[src/rtl/parity_rx.sv]
// Serial-to-parallel parity receiver with a one-entry output buffer; PARITY_RX_ERR_COUNT_EN adds err_count.
// Latency: frame appears on out_valid one cycle after its parity bit. Backpressure: a full, unaccepted buffer drops new frames and sets overrun.
module parity_rx #(
    parameter int DATA_W = 8,
    parameter int ODD    = 0
) (
    input  logic              clock,
    input  logic              reset,
    input  logic              sin_start,
    input  logic              sin_valid,
    input  logic              sin_bit,
    output logic              out_valid,
    input  logic              out_ready,
    output logic [DATA_W-1:0] out_data,
    output logic              out_err,
    output logic              overrun
`ifdef PARITY_RX_ERR_COUNT_EN
    ,
    output logic [7:0]        err_count
`endif
);

    localparam logic ODD_BIT = (ODD != 0);

    typedef enum logic [1:0] {
        IDLE,
        DATA,
        PARITY
    } state_t;

    state_t            state, state_nxt;
    logic [DATA_W-1:0] shift_q, shift_nxt;
    logic [5:0]        cnt_q, cnt_nxt;
    logic              par_q, par_nxt;
    logic              done;
    logic              done_err;
    logic              load;
    logic              drop;

    always_ff @(posedge clock or posedge reset) begin
        if (reset) begin
            state   <= IDLE;
            shift_q <= '0;
            cnt_q   <= '0;
            par_q   <= 1'b0;
        end else begin
            state   <= state_nxt;
            shift_q <= shift_nxt;
            cnt_q   <= cnt_nxt;
            par_q   <= par_nxt;
        end
    end

    // A start bit restarts the frame from any state, so it is handled ahead of the per-state logic.
    always_comb begin
        state_nxt = state;
        shift_nxt = shift_q;
        cnt_nxt   = cnt_q;
        par_nxt   = par_q;
        done      = 1'b0;
        done_err  = par_q ^ sin_bit ^ ODD_BIT;
        if (sin_valid) begin
            if (sin_start) begin
                shift_nxt    = '0;
                shift_nxt[0] = sin_bit;
                cnt_nxt      = 6'd1;
                par_nxt      = sin_bit;
                state_nxt    = DATA;
            end else begin
                case (state)
                    IDLE: begin
                    end
                    DATA: begin
                        for (int i = 0; i < DATA_W; i++) begin
                            if (cnt_q == 6'(i)) shift_nxt[i] = sin_bit;
                        end
                        par_nxt = par_q ^ sin_bit;
                        cnt_nxt = cnt_q + 6'd1;
                        if (cnt_q == 6'(DATA_W - 1)) state_nxt = PARITY;
                    end
                    PARITY: begin
                        done      = 1'b1;
                        cnt_nxt   = 6'd0;
                        par_nxt   = 1'b0;
                        state_nxt = IDLE;
                    end
                    default: state_nxt = IDLE;
                endcase
            end
        end
    end

    assign load = done && (!out_valid || out_ready);
    assign drop = done && out_valid && !out_ready;

    always_ff @(posedge clock or posedge reset) begin
        if (reset) begin
            out_valid <= 1'b0;
            out_data  <= '0;
            out_err   <= 1'b0;
            overrun   <= 1'b0;
        end else begin
            if (load) begin
                out_valid <= 1'b1;
                out_data  <= shift_q;
                out_err   <= done_err;
            end else if (out_valid && out_ready) begin
                out_valid <= 1'b0;
            end
            if (drop) overrun <= 1'b1;
        end
    end

`ifdef PARITY_RX_ERR_COUNT_EN
    // Only frames that reach the buffer are counted; dropped frames are reported via overrun.
    always_ff @(posedge clock or posedge reset) begin
        if (reset) begin
            err_count <= 8'd0;
        end else if (load && done_err && (err_count != 8'hFF)) begin
            err_count <= err_count + 8'd1;
        end
    end
`endif

endmodule

[config.mk]
export PLATFORM = asap7
export DESIGN_NAME = parity_rx
export DESIGN_NICKNAME = d
export VERILOG_FILES = /design/src/rtl/parity_rx.sv
export SDC_FILE = /design/constraint.sdc
export NUM_CORES = 1
export LEC_CHECK = 0
export ABC_AREA = 1
export BUFFER_PORTS_ARGS = -buffer_cell BUFx2_ASAP7_75t_R
export CAP_MARGIN = 0
export CORE_MARGIN = 2.5
export CORE_UTILIZATION = 54
export CORNER = TC
export CTS_CLUSTER_SIZE = 8
export DETAILED_ROUTE_END_ITERATION = 6
export PLACE_DENSITY = 0.82
export SKIP_LAST_GASP = 1
export SYNTH_ARGS = -nofsm -noshare
export SYNTH_HDL_FRONTEND = slang
export SYNTH_SLANG_ARGS = --single-unit
[constraint.sdc]
# times in ps, capacitances in fF
create_clock -name clock -period 246 [get_ports clock]
set_clock_uncertainty 10 [all_clocks]
set_input_delay 36.9 -clock clock [delete_from_list [all_inputs] [get_ports clock]]
set_output_delay 36.9 -clock clock [all_outputs]
set_load 2 [all_outputs]
==> metrics.csv, run 1 <==
metric;value;unit
outcome;complete, no violations;
# Max-Cap Violations;0;
CTS Buf Count;3;
Crit Path Category;flop to flop;
global-route wire length before repair;651;um
fin cells;293;
highest ir drop seen on vdd;2.78;mV
Critical Path Fanout Max;7;
total congestion overflow;0;
DP HPWL;313;um
Min-Delay Path Class;primary input to flop;
fillers;251;
PD cells;8920;nW/um2
WP data arrival;266;ps
TritonCTS clock tree;built;
Starting Density;57.6;%
top cell type's share of synthesized area;41.8;%
Tmin final;240;ps
Die Span X;11.9;um
Mapped Cells;190;
Leak;20.6;nW
placed cells;284;
diode count;0;
synth top area cells;DFFASRHQNx1, NAND2x1, OAI21x1, INVx1, NOR2x1;
final wirelength;405;um
Post-synth ARST share;100;%
Synth Register Bits;28;
clk buf depth;2;
Slew HR;67.8;%
fmax;4.17;GHz
Tcrit/Tclk final;97.5;%
Core Area;44.1;um2
full die area;141;um2
Root Driver;BUFx2;
Wirelength per Cell;1.38;um
Port Buffers;16;
Worst Max-Slew Pin Slew;103;ps
drt initial violations;29;
Synth Area per Inst;0.134;um2
clock-pin slew on the worst setup and hold paths;44;ps
Netlist Area Pre-Place;25.4;um2
endpoints failing hold;0;
M4 Use GR;0.810;%
vias in the first global route;1448;
vias post-DR;1629;
synthesis-to-finish area growth;17.2;%
Critical Path RT;272;ps
fin nets;253;
Routed Antenna Nets;0;
top_reg_cell synth;DFFASRHQNx1;
CP Capture Type;flop;
die height;11.9;um
Slew Limit Fails;0;
Critical Path Start Type;flop;
M2 GRT Util;7.83;%
Clock Latency Late Sink;51;ps
sequential share of the synthesized area;41.8;%
share of layout cells above drive strength 1;23.3;%
largest net degree at the start of global routing;29;
Residual DRC;0;
post-detailed-route via-to-cell ratio;5.56;
Netlist cell types;28;
Initial DRT Pass Iterations;2;
YS warnings;1;
Tot GR Track Use;3.51;%
Cell Area, Placed;29.1;um2
htree depth;1;
most numerous cell in the Yosys netlist;INVx1;
RD Place Congestion;0.491;
num ports;17;
Synth area leader;DFFASRHQNx1;
final instance area;29.8;um2
most frequent cells after synthesis;INVx1, NAND2x1, DFFASRHQNx1;
most used routing layer;M2;
# clock sinks;28;
Setup-failing EPs final;0;
Rows;24;
routing usage on M3;6.95;%
## cells by family after synthesis
| kind of cell | Yosys count | share of synthesized area, % |
|---|---|---|
| DFF | 28 | 41.8 |
| AOI/OAI and AO/OA | 42 | 19.3 |
| and+or+nand+nor | 70 | 26.9 |
| buffers and inverters | 47 | 10.6 |
| other | 1 | 0.172 |
| xor gates and xnor gates | 2 | 1.26 |
## path summary, 6_finish.rpt
path | start | end | slack, ps | cells past startpoint
worst max register to register | state[0] | par_q | 6 | 6
min in group asynchronous | reset | out_data[0] | 17 | 4
max in group asynchronous | reset | cnt_q[2] | 180 | 4
worst max-delay path | state[0] | par_q | 6 | 6
worst min-delay path | out_ready | overrun | 12 | 4
worst min register to register | shift_q[5] | out_data[5] | 43 | 1
## registers in the layout (all words and copies together), names as in the netlist
signal / count
cnt_q: 6
out_err: 1
out_valid: 1
shift_q: 8
state: 2
overrun: 1
out_data: 8
par_q: 1
## cells in the final DEF, fill, tap and decap left out, types with 7 or more instances in the layout
| cell type | instances |
|---|---|
| INVx1 | 41 |
| TIEHIx1 | 28 |
| NAND2x1 | 30 |
| BUFx3 | 9 |
| OA21x2 | 7 |
| AND2x2 | 7 |
| AOI21x1 | 9 |
| OAI21x1 | 16 |
| BUFx2 | 22 |
| NOR2x1 | 18 |
| DFFASRHQNx1 | 28 |
## worst max-delay path, cell delays in order (launching register included)
cell	delay, ps
DFFASRHQNx1	73
INVx1	20
NAND2x1	21
NOR2x2	30
NOR2x2	30
NAND2x1	16
OA21x2	23
## final cells by class
| cell class | instances | area (um2) | area share (%) |
|---|---|---|---|
| clock buffer | 3 | 0.219 | 0.735 |
| inverter | 43 | 2.00 | 6.71 |
| multi-input combinational | 115 | 12.1 | 40.8 |
| sequential | 28 | 10.6 | 35.7 |
| tap | 48 | 1.40 | 4.70 |
| tie | 28 | 1.22 | 4.11 |
| timing repair buffer | 28 | 2.17 | 7.30 |
## through the flow
stage / power [mW] / utilization (%) / hold slack [ps] / worst slack, ps / setup TNS [ps]
4_1_cts: 0.266 / 66.8 / 0.124 / 3.77 / 0
3_5_place_dp: 0.218 / 65.9 / 45.9 / 12.9 / 0
2_1_floorplan: 0.205 / - / 35.8 / 6.54 / 0
3_3_place_gp: 0.217 / 65.9 / 45.6 / 13.3 / 0
6_report: 0.266 / 67.5 / 11.6 / 6.09 / 0
5_1_grt: 0.276 / 67.5 / 9.42 / -0.252 / -0.385
## timing repair
action / in CTS / in global routing
resized for setup: 0 / 0
endpoints found under the setup margin: 0 / 10
hold buffers: 2 / 1
setup buffers: 0 / 2
hold endpoints to repair: 2 / 11
## where the power goes
| part | total (mW) | internal [mW] | switching (mW) |
|---|---|---|---|
| clock network | 0.0496 | 0.0128 | 0.0367 |
| logic | 0.101 | 0.0410 | 0.0603 |
| registers | 0.115 | 0.104 | 0.0108 |
| total | 0.266 | 0.158 | 0.108 |
## layer usage
| metal | vias up | wire [um] |
|---|---|---|
| M4 | 14 | 23 |
| M5 | 0 | 19 |
| M1 | 665 | - |
| M7 | - | 0 |
| M3 | 68 | 197 |
| M2 | 882 | 164 |
| M6 | 0 | 0 |
Power figures use the tool's default switching activity.
==> run 2: changes to the inputs <==
--- a/config.mk
+++ b/config.mk
@@ -7,7 +7,7 @@
 export LEC_CHECK = 0
 export ABC_AREA = 1
 export BUFFER_PORTS_ARGS = -buffer_cell BUFx2_ASAP7_75t_R
-export CAP_MARGIN = 0
+export CAP_MARGIN = 40
 export CORE_MARGIN = 2.5
 export CORE_UTILIZATION = 54
 export CORNER = TC
==> constraint.sdc (replaced) <==
# times in ps, capacitances in fF
create_clock -name clock -period 200 [get_ports clock]
set_clock_uncertainty 10 [all_clocks]
set_input_delay 30 -clock clock [delete_from_list [all_inputs] [get_ports clock]]
set_output_delay 30 -clock clock [all_outputs]
set_load 2 [all_outputs]
==> run 2 against run 1 <==
  * Global-route usage is 0.69 points higher
  * Maximum frequency grew 3.6%
  * Critical endpoint unchanged
  * Largest cell class unchanged
  * The run now ends with setup timing unresolved
  * Worst hold slack got worse by 10 ps
==> metrics.csv, run 2 (synthesis results as in run 1) <==
metric;value;unit
Regs by FF count;out_data: 8 flops, shift_q: 8 flops, cnt_q: 6 flops;
Psw;146;uW
FF-to-FF setup slack;-31;ps
hold path depth;4;
Routed Antenna Nets;0;
Worst Reg-to-Reg Cells;6;
Crit Path Category;flop to flop;
Slew Limit Fails;0;
Worst R2R Start;state[0];
final worst slack;-31.5;ps
diode count;0;
DP HPWL;348;um
Reg power frac;37.6;%
outcome;finished, violations left;
largest net degree at the start of global routing;29;
die height;11.9;um
Clock Latency Late Sink;52;ps
Tcrit/Tclk final;116;%
Tmin final;231;ps
commonest non-fill, non-tap cell in the layout;BUFx3;
Initial DRT Pass Iterations;2;
failing checks;setup timing;
Tot GR Track Use;4.20;%
Port Buffers;16;
r2r endpoint;par_q;
post-detailed-route via-to-cell ratio;5.34;
WP data arrival;260;ps
share of layout cells above drive strength 1;38.2;%
Gate power share;40.8;%
Setup-failing EPs final;28;
clock-pin slew on the worst setup and hold paths;49;ps
vias in the first global route;1695;
RSZ-0062 raised after global routing;yes;
full die area;141;um2
global-route wire length before repair;782;um
endpoints failing hold;0;
Rows;24;
clock share of power;21.6;%
Wirelength per Cell;1.42;um
synthesis-to-finish area growth;34.5;%
fin cells;331;
vias post-DR;1768;
highest ir drop seen on vdd;3.58;mV
Starting Density;57.6;%
Slew HR;73.7;%
Hold Crit Start;out_ready;
fillers;231;
PD cells;11100;nW/um2
num ports;17;
drt initial violations;43;
CP Capture Type;flop;
clk buf depth;2;
Core Area;44.1;um2
# Max-Cap Violations;0;
most frequent cells in the layout;BUFx3, INVx1, DFFASRHQNx1, TIEHIx1, NAND2x1;
Internal;232;uW
Min-Delay Path Class;primary input to flop;
total congestion overflow;0;
# clock sinks;28;
placed cells;304;
Root Driver;BUFx2;
htree depth;1;
Die Span X;11.9;um
Worst Hold Endpoint;overrun;
Worst Max-Slew Pin Slew;84.3;ps
final wirelength;469;um
Sw Ratio;38.7;%
area of the multi-input gates;12.5;um2
total power;378;uW
CTS Buf Count;3;
Residual DRC;0;
Sequential Area;10.6;um2
Setup TNS;-631;ps
RD Place Congestion;0.502;
fin nets;290;
TritonCTS clock tree;built;
fmax;4.32;GHz
Critical Path Fanout Max;7;
Critical Path Start Type;flop;
Critical Path RT;229;ps
Leak;29.2;nW
run 2: cell count changes in the layout (fill, tap and decap cells not counted), moves of 2 or more:
cell     change
BUFx2        -6
BUFx3       +37
BUFx6f       +7
INVx1        -4
INVx2        +4
NAND2x1      -4
NAND2x2      +3
NOR2x1       -2
NOR2x2       +2
run 2: cell type report:
class	instances	area share, %
multi-input combinational	114	36.6
sequential	28	31.0
timing repair buffer	66	17.5
inverter	43	6.01
tap	48	4.09
tie	28	3.58
clock buffer	4	1.15
run 2: worst max-delay path by stage:
stage                   from  endpoint  slack (ps)  cells after the start
finish              state[0]     par_q         -31                      6
global route        state[0]     par_q         -37                      6
CTS                 state[0]     par_q         -29                      6
detailed placement  state[0]     par_q         -23                      6
global placement    state[0]     par_q         -19                      6
floorplan           state[0]     par_q         -37                      6
run 2: per-layer routing:
metal	part of all wire (%)	GRT usage [%]	wire (um)
M7	0	0	0
M6	0	0	0
M5	2.8	1.00	13
M3	52	8.90	245
M4	5.5	0.839	26
M2	39	9.42	184
run 2: timing repair:
| item | CTS | global route |
|---|---|---|
| endpoints found under the hold margin | 33 | 0 |
| resized for setup | 11 | 8 |
| setup buffers | 8 | 10 |
| endpoints found under the setup margin | 30 | 38 |
| hold buffers | 4 | 0 |
| pin swaps | 25 | 10 |
| gates cloned | 1 | 0 |
run 2: metrics by stage:
stage          setup slack [ps]  util, %  instance area (um2)  hold slack, ps
6_report                  -31.5     77.5                 34.2            1.29
5_1_grt                   -37.5     77.5                 34.2            2.32
4_1_cts                   -29.4     75.1                 33.1            2.41
3_5_place_dp              -23.3     70.5                 31.1            46.2
3_3_place_gp              -18.7     70.5                 31.1            45.5
2_1_floorplan             -37.1        -                 26.8            28.9
run 2: power by group through the flow:
stage,Clock [mW],Combinational [mW],Sequential (mW)
floorplan,0,0.107,0.146
global placement,0,0.135,0.146
detailed placement,0,0.136,0.147
CTS,0.0819,0.151,0.142
global route,0.0858,0.162,0.143
finish,0.0817,0.154,0.142
run 2: critical path: stages, from the launching register on:
cell and delay [ps]:
DFFASRHQNx1 70, INVx1 18, NAND2x1 19, NOR2x2 31, NOR2x2 28, NAND2x1 16
OA21x2 23
